## src/rtl/tdm_demux_two.sv

```systemverilog
// Receive side of a two-channel TDM link: deserializes frames of word A then word B
// from one serial line and hands each word out on its own valid/ready port.
module tdm_demux_two #(
    parameter int WIDTH = 8
) (
    input  logic             clk,
    input  logic             rst,
    input  logic             ena,
    input  logic             ser_in,
    input  logic             frame,
    output logic [WIDTH-1:0] a_data,
    output logic             a_valid,
    input  logic             a_ready,
    output logic [WIDTH-1:0] b_data,
    output logic             b_valid,
    input  logic             b_ready,
    output logic             overrun,
    output logic             sync_err
);

    localparam int CW = $clog2(WIDTH + 1);
    localparam logic [CW-1:0] LAST = CW'(WIDTH - 1);
    localparam logic [CW-1:0] ONE  = CW'(1);

    typedef enum logic [1:0] {
        HUNT = 2'd0,
        RX_A = 2'd1,
        RX_B = 2'd2
    } state_t;

    state_t           state_r;
    logic [CW-1:0]    count_r;
    logic [WIDTH-2:0] shift_r;

    logic [WIDTH-1:0] word_s;
    logic             last_bit_s;
    logic             a_done_s;
    logic             b_done_s;
    logic             resync_s;
    logic             a_load_s;
    logic             b_load_s;

    // Completion and resync decode for the current strobe; word_s already includes this bit.
    always_comb begin
        word_s     = {shift_r, ser_in};
        last_bit_s = (count_r == LAST);
        a_done_s   = ena && !frame && (state_r == RX_A) && last_bit_s;
        b_done_s   = ena && !frame && (state_r == RX_B) && last_bit_s;
        resync_s   = ena && frame && (state_r != HUNT);
        a_load_s   = a_done_s && (!a_valid || a_ready);
        b_load_s   = b_done_s && (!b_valid || b_ready);
    end

    // Framing FSM, shift register and both output holding registers.
    always_ff @(posedge clk) begin
        if (rst) begin
            state_r  <= HUNT;
            count_r  <= '0;
            shift_r  <= '0;
            a_data   <= '0;
            a_valid  <= 1'b0;
            b_data   <= '0;
            b_valid  <= 1'b0;
            overrun  <= 1'b0;
            sync_err <= 1'b0;
        end else begin
            sync_err <= resync_s;
            overrun  <= (a_done_s && a_valid && !a_ready) ||
                        (b_done_s && b_valid && !b_ready);

            if (ena) begin
                case (state_r)
                    HUNT: begin
                        if (frame) begin
                            shift_r <= word_s[WIDTH-2:0];
                            count_r <= ONE;
                            state_r <= RX_A;
                        end else begin
                            state_r <= HUNT;
                        end
                    end
                    RX_A, RX_B: begin
                        shift_r <= word_s[WIDTH-2:0];
                        // A frame marker mid-word restarts reception on A[MSB].
                        if (frame) begin
                            count_r <= ONE;
                            state_r <= RX_A;
                        end else if (last_bit_s) begin
                            count_r <= '0;
                            state_r <= (state_r == RX_A) ? RX_B : HUNT;
                        end else begin
                            count_r <= count_r + ONE;
                        end
                    end
                    default: begin
                        count_r <= '0;
                        state_r <= HUNT;
                    end
                endcase
            end else begin
                state_r <= state_r;
            end

            if (a_load_s) begin
                a_data  <= word_s;
                a_valid <= 1'b1;
            end else if (a_valid && a_ready) begin
                a_valid <= 1'b0;
            end else begin
                a_valid <= a_valid;
            end

            if (b_load_s) begin
                b_data  <= word_s;
                b_valid <= 1'b1;
            end else if (b_valid && b_ready) begin
                b_valid <= 1'b0;
            end else begin
                b_valid <= b_valid;
            end
        end
    end

endmodule

```

## config.mk

```make
export PLATFORM = ihp-sg13g2
export DESIGN_NAME = tdm_demux_two
export DESIGN_NICKNAME = d
export VERILOG_FILES = /design/src/rtl/tdm_demux_two.sv
export SDC_FILE = /design/constraint.sdc
export NUM_CORES = 1
export LEC_CHECK = 0
export ABC_AREA = 1
export BUFFER_PORTS_ARGS = -buffer_cell sg13g2_buf_2
export CAP_MARGIN = 0
export CELL_PAD_IN_SITES_DETAIL_PLACEMENT = 1
export CELL_PAD_IN_SITES_GLOBAL_PLACEMENT = 1
export CORE_MARGIN = 25
export CORE_UTILIZATION = 40
export CTS_BUF_LIST = sg13g2_buf_4 sg13g2_buf_8 sg13g2_buf_16
export CTS_CLUSTER_SIZE = 8
export DETAILED_ROUTE_END_ITERATION = 12
export PLACE_DENSITY_LB_ADDON = 0.1
export SYNTH_ARGS = -nofsm -noshare
export SYNTH_HDL_FRONTEND = slang
export SYNTH_SLANG_ARGS = --single-unit
```

## constraint.sdc

```tcl
create_clock -name clk -period 2.2 [get_ports clk]
set_clock_uncertainty 0.05 [all_clocks]
set_input_delay 0.11 -clock clk [delete_from_list [all_inputs] [get_ports clk]]
set_output_delay 0.11 -clock clk [all_outputs]
set_load 0.005 [all_outputs]
```

==> flow_summary_export.csv, run 1 <==
group,metric,value,unit
min_path,min_from,"ser_in",
critical_path,r2r_end,"a_data[2]",
global_route,overflow,0,
floorplan,nWellTaps,0,
final_layout,drive_gt1_share,23.5,%
sta,finalSetupTns,0,ps
drt,postRouteAntennaNets,0,
clock_tree,clockBufferDepth,2,
clock_tree,hold_buffers,0,
drt,via_per_inst,4.88,
clock_tree,h-tree-depth,3,
yosys,yosys_warnings,1,
floorplan,fp.dieH,136,µm
yosys,yosysSeqAreaShare,55.1,%
sta,hold_viol,0,
critical_path,setup.worst_path.class,"reg2reg",
pwr,max-vdd-ir-drop,0.00361,V
final_layout,nNetsFinal,257,
global_route,grt_antenna_before_repair,0,
sta,drv_slew,0,
sta,fmax,0.794,GHz
critical_path,crit_chain,"inv_1 > nor3_2 > nand3_1 > buf_1 > nand2b_1 > nand2_1 > nor2_1",
global_route,grt_max_degree,9,
yosys,synthFlopType,"dfrbpq_1",
drt,drtPass1Iterations,4,
global_route,grtUsageTotal,4.18,%
floorplan,ioPinCount,27,
clock_tree,cts_tree,"built",
clock_tree,clockRootBuffer,"buf_4",
sta,slew-limit-headroom,90.4,%
drt,wl_metal3,2.32,mm
floorplan,die-area,0.0184,mm²
global_route,grt_pass1_wl,8.27,mm
yosys,ys_seq_elements,33,
drt,drc_errors,0,
yosys,netlist_top_cells_area,"dfrbpq_1, nor2_1, nand2_1, a21oi_1, nand2b_1",
final_layout,diodes,0,
critical_path,rrSetupSlack,940,ps
critical_path,worst_ep_arrival_time,1300,ps
floorplan,die_w,136,µm
pwr,p_per_area,337,mW/mm²
floorplan,core-area,0.00707,mm²
yosys,yosys-top-cells-count,"dfrbpq_1, nor2_1, nand2_1",
run,maxCapViolCount,0,
final_layout,final_core_util,49.7,%
critical_path,cp-end-kind,"flop",
drt,drt-initial-drc-count,54,
drt,metal4_length,47,µm
final_layout,fillCellCount,505,
sta,fin_crit,1260,ps
critical_path,cp_max_fo,8,
clock_tree,clock-sinks,33,
yosys,synth_cells,180,
yosys,synth_area_leader_cell,"dfrbpq_1",
critical_path,cp.required,2250,ps
yosys,synth_area_per_cell,16.3,µm²
min_path,hold_end,"shift_r[0]",
clock_tree,cts_resized,0,
pwr,leakage,212,nW
floorplan,num_rows,22,
clock_tree,cts-buffers-inserted,9,
drt,wl_per_cell,20.6,µm
yosys,yosysMostFrequentCell,"dfrbpq_1",
floorplan,initial_core_util,41.5,%
critical_path,cp.buffers_inverters,2,
critical_path,critPathLaunchType,"flop",
critical_path,timing.rr.start,"state_r[0]",
min_path,hold_path_depth,3,
yosys,synth_area,0.00293,mm²
drt,wl_metal2,2.90,mm
place,dp.final_hpwl,4.25,mm
drt,vias,1245,
sta,drv_fanout,0,
place,io_buffers,26,
clock_tree,postCtsSetupRepairBufs,0,
critical_path,cp_slowest_cell,"dfrbpq_1",
min_path,min_path_type,"in2reg",
global_route,grt_pass1_vias,1352,
clock_tree,clock_latency,220,ps
sta,setup_viol,0,
yosys,synth_top_area_share,55.1,%
final_layout,area_growth,19.6,%
sta,tightest_slew,241,ps
critical_path,cpLargestDelayFamily,"simple AND/OR/NAND/NOR gates",
yosys,synth_cell_types,23,
sta,rsz0062_at_grt,"no",
place,gp_congestion,0.510,
run_status,status,"complete, no violations",
critical_path,max_stage_delay,250,ps
clock_tree,clk_pin_slew,40,ps
drt,routed_wl,5.26,mm
sta,timing.final.crit_share,57.2,%
critical_path,ff2ff_path_depth,7,
-- worst max-delay path by stage --
| stage | startpoint | to | cells after the start |
|---|---|---|---|
| global placement | count_r[0] | b_data[7] | 10 |
| global route | state_r[0] | a_data[2] | 7 |
| finish | state_r[0] | a_data[2] | 7 |
| detailed placement | state_r[0] | a_data[3] | 7 |
| CTS | state_r[0] | a_data[2] | 7 |
| floorplan | count_r[0] | b_data[7] | 10 |
-- stage by stage --
stage	cell area (µm²)	hold slack [ps]	setup WS (ps)	power, mW	instances
after floorplan	3170	149	1300	0.869	212
after global placement	3340	232	1010	0.879	239
after detailed placement	3340	243	934	0.882	239
after CTS	3510	26.5	913	1.19	255
after global routing	3510	19.3	805	1.23	255
final	3510	31.5	941	1.18	255
-- area by class of cell --
| cell class | instances | area [µm²] | share of cell area [%] |
|---|---|---|---|
| Sequential cell | 33 | 1620 | 46.1 |
| Clock buffer | 9 | 131 | 3.72 |
| Clock inverter | 7 | 38.1 | 1.09 |
| Multi-Input combinational cell | 122 | 1080 | 30.7 |
| Tie cell | 33 | 240 | 6.83 |
| Timing Repair Buffer | 35 | 301 | 8.58 |
| Inverter | 16 | 105 | 3.00 |
-- registers in the layout (all words and copies together) (netlist names) --
| name | cells |
|---|---|
| a_valid | 1 |
| overrun | 1 |
| b_data | 8 |
| b_valid | 1 |
| a_data | 8 |
| shift_r | 7 |
| count_r | 4 |
| sync_err | 1 |
| state_r | 2 |
-- layer usage --
| metal | vias to the layer above | global-route usage (%) | share of wire, % |
|---|---|---|---|
| Metal5 | - | 0 | 0 |
| Metal3 | 8 | 6.43 | 44 |
| Metal1 | 695 | - | - |
| Metal4 | 0 | 0 | 0.89 |
| Metal2 | 542 | 10.8 | 55 |
-- worst min-delay path: cells and delay by family --
family / cells / cell delay [ps]
AOI/OAI and AO/OA: 1 / 50
buffers and inverters: 2 / 110
-- cell families (layout without fill, tap and decap cells) --
| group | count (synthesis) | after routing | share of synthesized area (%) |
|---|---|---|---|
| flops | 33 | 33 | 55.1 |
| simple gates | 99 | 99 | 29.6 |
| compound gates | 23 | 23 | 7.11 |
| buf+inv | 24 | 67 | 7.92 |
| other cells | 1 | 33 | 0.247 |
-- layout by cell type (no fill, tap or decap) --
master	count
nand2_1	26
o21ai_1	8
nor3_2	2
nand2b_1	15
inv_1	19
nor2b_1	3
tiehi	33
nand3b_1	1
buf_4	9
nor2_2	8
nand2b_2	3
nor2b_2	1
nand3_1	4
buf_2	26
dfrbpq_1	33
buf_1	9
inv_4	3
nor4_1	1
nand2_2	7
a21oi_1	15
or2_1	1
inv_2	1
nor2_1	27
-- power breakdown --
part           switching, mW  internal, mW
Combinational         0.0281        0.0122
Sequential           0.00847         0.824
Clock                  0.150         0.159
Note: power is estimated with default switching activity, not from simulation.
==> run 2, diff against run 1 <==
==> constraint.sdc (replaced) <==
create_clock -name clk -period 1.3 [get_ports clk]
set_clock_uncertainty 0.05 [all_clocks]
set_input_delay 0.065 -clock clk [delete_from_list [all_inputs] [get_ports clk]]
set_output_delay 0.065 -clock clk [all_outputs]
set_load 0.005 [all_outputs]
==> flow_summary_export.csv, run 2 (same netlist as run 1, synthesis figures left out) <==
group,metric,value,unit
global_route,grt_antenna_before_repair,0,
sta,hold_viol,0,
critical_path,cp-end-kind,"flop",
clock_tree,clockBufferDepth,2,
min_path,hold_end,"state_r[0]",
floorplan,initial_core_util,41.5,%
sta,hold_ws,20.3,ps
global_route,overflow,0,
floorplan,num_rows,22,
clock_tree,h-tree-depth,3,
sta,drv_fanout,0,
final_layout,stdcell_count,262,
final_layout,nNetsFinal,264,
drt,highest_layer,"Metal4",
floorplan,ioPinCount,27,
clock_tree,cts-buffers-inserted,9,
sta,setup_viol,0,
clock_tree,clk_pin_slew,40,ps
drt,routed_wl,5.20,mm
min_path,min_from,"ena",
pwr,max-vdd-ir-drop,0.00362,V
critical_path,rrSetupSlack,150,ps
floorplan,die_w,136,µm
sta,rsz0062_at_grt,"no",
place,dp.final_hpwl,3.99,mm
critical_path,timing.rr.start,"state_r[0]",
sta,timing.final.crit_share,93.5,%
critical_path,cp_max_fo,6,
sta,fmax,0.823,GHz
drt,wl_per_cell,19.8,µm
drt,wl_metal3,2.34,mm
sta,drv_slew,0,
clock_tree,clock_latency,220,ps
drt,vias,1274,
clock_tree,clock-sinks,33,
drt,wl_metal2,2.85,mm
critical_path,r2r_end,"a_data[0]",
floorplan,die-area,0.0184,mm²
final_layout,reg.largest.list,"a_data x8, b_data x8, shift_r x7",
min_path,min_path_type,"in2reg",
place,place_ws,98.5,ps
critical_path,setup.worst_path.class,"in2reg",
drt,drtPass1Iterations,2,
sta,slew-limit-headroom,92.5,%
global_route,grt_pass1_vias,1445,
final_layout,area_growth,22.6,%
drt,drc_errors,0,
floorplan,nWellTaps,0,
place,io_buffers,26,
final_layout,mostFrequentLayoutCells,"dfrbpq_1, tiehi, buf_2",
run,maxCapViolCount,0,
drt,metal4_length,9,µm
pwr,p_total,2.00,mW
critical_path,ff2ff_path_depth,7,
place,dp.cells,240,
critical_path,critPathLaunchType,"primary input",
sta,fin_crit,1220,ps
run_status,status,"complete, no violations",
sta,timing.final.ws_setup,84.7,ps
pwr,leakage,206,nW
drt,postRouteAntennaNets,0,
clock_tree,clockRootBuffer,"buf_4",
global_route,grt_pass1_wl,8.62,mm
sta,finalSetupTns,0,ps
global_route,grtUsageTotal,4.28,%
floorplan,fp.dieH,136,µm
drt,via_per_inst,4.86,
final_layout,drive_gt1_share,24.0,%
floorplan,core-area,0.00707,mm²
global_route,grt_max_degree,9,
critical_path,cp.required,1360,ps
critical_path,worst_ep_arrival_time,1280,ps
drt,drt-initial-drc-count,53,
min_path,hold_path_depth,3,
final_layout,diodes,0,
place,gp_congestion,0.517,
pwr,p_per_area,557,mW/mm²
sta,tightest_slew,188,ps
clock_tree,cts_tree,"built",
[run 2: layout make-up]
cell class	instances	area (µm²)
Timing Repair Buffer	42	390
Inverter	16	105
Multi-Input combinational cell	122	1080
Tie cell	33	240
Clock inverter	7	38.1
Sequential cell	33	1620
Clock buffer	9	131
Fill cell	510	3470
[run 2: power by group]
part           switching (mW)  internal [mW]
sequential             0.0145           1.40
clock                   0.254          0.269
combinational          0.0471         0.0246
total                   0.315           1.69
[run 2: repair_timing]
action,4_1_cts,5_1_grt
hold buffers,3,0
endpoints found under the hold margin,5,0
gates resized for setup,0,1
setup buffers,0,3
endpoints found under the setup margin,0,9
[run 2: per-layer routing]
metal,global-route usage (%),up-vias
Metal1,-,709
Metal2,10.8,563
Metal3,6.75,2
Metal4,0,0
Metal5,0,-
[run 2: metrics by stage]
stage	instance area [µm²]	utilization [%]
2_1_floorplan	3170	-
3_3_place_gp	3350	47.4
3_5_place_dp	3350	47.4
4_1_cts	3570	50.5
5_1_grt	3600	50.9
6_report	3600	50.9
[run 2: worst max-delay path by stage]
stage,end,startpoint,cells past startpoint
final,a_data[0],frame,10
after CTS,a_data[7],frame,10
after global routing,a_data[0],frame,10
after global placement,a_data[4],state_r[0],6
after detailed placement,a_data[7],state_r[0],7
after floorplan,b_data[7],count_r[0],10
[run 2: critical path, cell delays in order]
cell	delay (ps)
dlygate4sd3_1	360
buf_2	90
inv_4	30
nand2_2	60
nor3_2	100
nand3_1	200
buf_1	200
nand2b_2	60
nand2_2	50
nor2_2	40
==> run 3, diff against run 2 <==
--- a/config.mk
+++ b/config.mk
@@ -11,8 +11,7 @@
 export CELL_PAD_IN_SITES_DETAIL_PLACEMENT = 1
 export CELL_PAD_IN_SITES_GLOBAL_PLACEMENT = 1
 export CORE_MARGIN = 25
-export CORE_UTILIZATION = 40
-export CTS_BUF_LIST = sg13g2_buf_4 sg13g2_buf_8 sg13g2_buf_16
+export CORE_UTILIZATION = 33
 export CTS_CLUSTER_SIZE = 8
 export DETAILED_ROUTE_END_ITERATION = 12
 export PLACE_DENSITY_LB_ADDON = 0.1
==> constraint.sdc (replaced) <==
create_clock -name clk -period 1.12 [get_ports clk]
set_clock_uncertainty 0.05 [all_clocks]
set_input_delay 0.056 -clock clk [delete_from_list [all_inputs] [get_ports clk]]
set_output_delay 0.056 -clock clk [all_outputs]
set_load 0.005 [all_outputs]
==> flow_summary_export.csv, run 3 (same netlist as run 1, synthesis figures left out) <==
group,metric,value,unit
place,dp.cells,243,
sta,drv_fanout,0,
critical_path,timing.rr.start,"count_r[1]",
pwr,p_total,2.35,mW
clock_tree,clockBufferDepth,2,
clock_tree,clock-sinks,33,
global_route,overflow,0,
drt,drt-initial-drc-count,68,
floorplan,ioPinCount,27,
sta,fin_crit,1030,ps
critical_path,crit_top_cell,"nand2_2",
drt,highest_layer,"Metal4",
sta,hold_ws,23.6,ps
drt,wl_metal3,2.56,mm
final_layout,area_growth,24.7,%
floorplan,die-area,0.0208,mm²
critical_path,cp_max_fo,6,
critical_path,cp_slowest_cell,"dfrbpq_2",
drt,vias,1276,
sta,drv_slew,0,
place,placed_area,0.00338,mm²
min_path,min_path_type,"in2reg",
clock_tree,cts_tree,"built",
final_layout,reg.largest.list,"a_data x8, b_data x8, shift_r x7",
critical_path,setup.worst_path.class,"reg2reg",
critical_path,max_stage_delay,190,ps
pwr,max-vdd-ir-drop,0.00483,V
clock_tree,clock_latency,230,ps
final_layout,nNetsFinal,267,
clock_tree,clockRootBuffer,"buf_4",
drt,drc_errors,0,
clock_tree,cts-buffers-inserted,9,
final_layout,mostFrequentLayoutCells,"tiehi, buf_2, dfrbpq_1",
run,maxCapViolCount,0,
pwr,p_per_area,642,mW/mm²
global_route,grt_antenna_before_repair,0,
floorplan,core-area,0.00849,mm²
global_route,grt_pass1_wl,8.42,mm
drt,drtPass1Iterations,4,
drt,routed_wl,5.56,mm
critical_path,cpLargestDelayFamily,"simple AND/OR/NAND/NOR gates",
min_path,min_from,"b_ready",
floorplan,die_w,144,µm
critical_path,critPathLaunchType,"flop",
global_route,grtUsageTotal,3.72,%
critical_path,crit_chain,"nand2_2 > inv_2 > nand2_2 > inv_4 > nand3_1 > buf_2 > nand2b_1 > nand2_1 > nor2_1",
pwr,leakage,292,nW
drt,metal4_length,34,µm
sta,fmax,0.967,GHz
sta,timing.final.crit_share,92.4,%
final_layout,diodes,0,
drt,via_per_inst,4.82,
place,io_buffers,26,
global_route,grt_max_degree,9,
drt,postRouteAntennaNets,0,
place,gp_congestion,0.501,
drt,wl_metal2,2.96,mm
sta,tightest_slew,182,ps
drt,wl_per_cell,21.0,µm
floorplan,nWellTaps,0,
critical_path,cp.buffers_inverters,3,
critical_path,worst_ep_arrival_time,1090,ps
final_layout,layout.cells.most_common,"tiehi",
critical_path,cp-end-kind,"flop",
critical_path,cp.required,1180,ps
floorplan,initial_core_util,34.6,%
floorplan,num_rows,24,
clock_tree,h-tree-depth,3,
final_layout,stdcell_count,265,
sta,slew-limit-headroom,92.7,%
global_route,grt_pass1_vias,1354,
floorplan,fp.dieH,144,µm
critical_path,crit_start,"count_r[1]",
place,dp.final_hpwl,4.11,mm
final_layout,drive_gt1_share,27.9,%
final_layout,finalInstanceArea,0.00366,mm²
run_status,status,"complete, no violations",
clock_tree,clk_pin_slew,40,ps
sta,setup_viol,0,
sta,hold_viol,0,
sta,finalSetupTns,0,ps
run 3: cell count changes in the layout (fill, tap and decap cells not counted), moves of 2 or more:
| cell | delta |
|---|---|
| buf_1 | -2 |
| dfrbpq_1 | -5 |
| buf_2 | +3 |
| dfrbpq_2 | +5 |
run 3: final timing paths:
path | slack [ps] | to | depth (start not counted)
worst max-delay path | 90 | b_data[3] | 9
worst min-delay path | 20 | b_valid | 3
worst max register to register | 90 | b_data[3] | 9
worst min register to register | 240 | count_r[3] | 1
run 3: per-stage QoR:
step	util, %	setup WS [ps]
global route	43.1	-1.31
detailed placement	39.8	-3.48
floorplan	-	217
CTS	42.6	7.68
finish	43.1	85.6
global placement	39.8	75.2
run 3: layer usage:
metal	track usage, %	vias to the layer above
Metal4	0	0
Metal2	9.13	551
Metal5	0	-
Metal1	-	717
Metal3	6.08	8
run 3: layout make-up:
cell class | instances | area [µm²]
clock buffer | 9 | 131
clock inverter | 7 | 38.1
fill | 615 | 4830
inverter | 16 | 105
multi-input combinational | 122 | 1090
sequential | 33 | 1630
tie | 33 | 240
timing repair buffer | 45 | 434
run 3: what timing repair did:
| item | CTS | global route |
|---|---|---|
| hold buffers | 4 | 0 |
| setup buffers | 0 | 2 |
| pin swaps | 0 | 4 |
| setup endpoints to repair | 1 | 14 |
| endpoints found under the hold margin | 5 | 0 |
| resized for setup | 1 | 11 |
run 3: worst reg2reg max path: stages (launching register included):
cell	delay [ps]
dfrbpq_2	190
nand2_2	50
inv_2	40
nand2_2	80
inv_4	40
nand3_1	150
buf_2	150
nand2b_1	50
nand2_1	50
nor2_1	60
run 3: power breakdown:
| part | internal (mW) | switching, mW | total, mW |
|---|---|---|---|
| logic | 0.0318 | 0.0579 | 0.0896 |
| registers | 1.62 | 0.0147 | 1.64 |
| clock network | 0.313 | 0.310 | 0.623 |
| total | 1.97 | 0.383 | 2.35 |
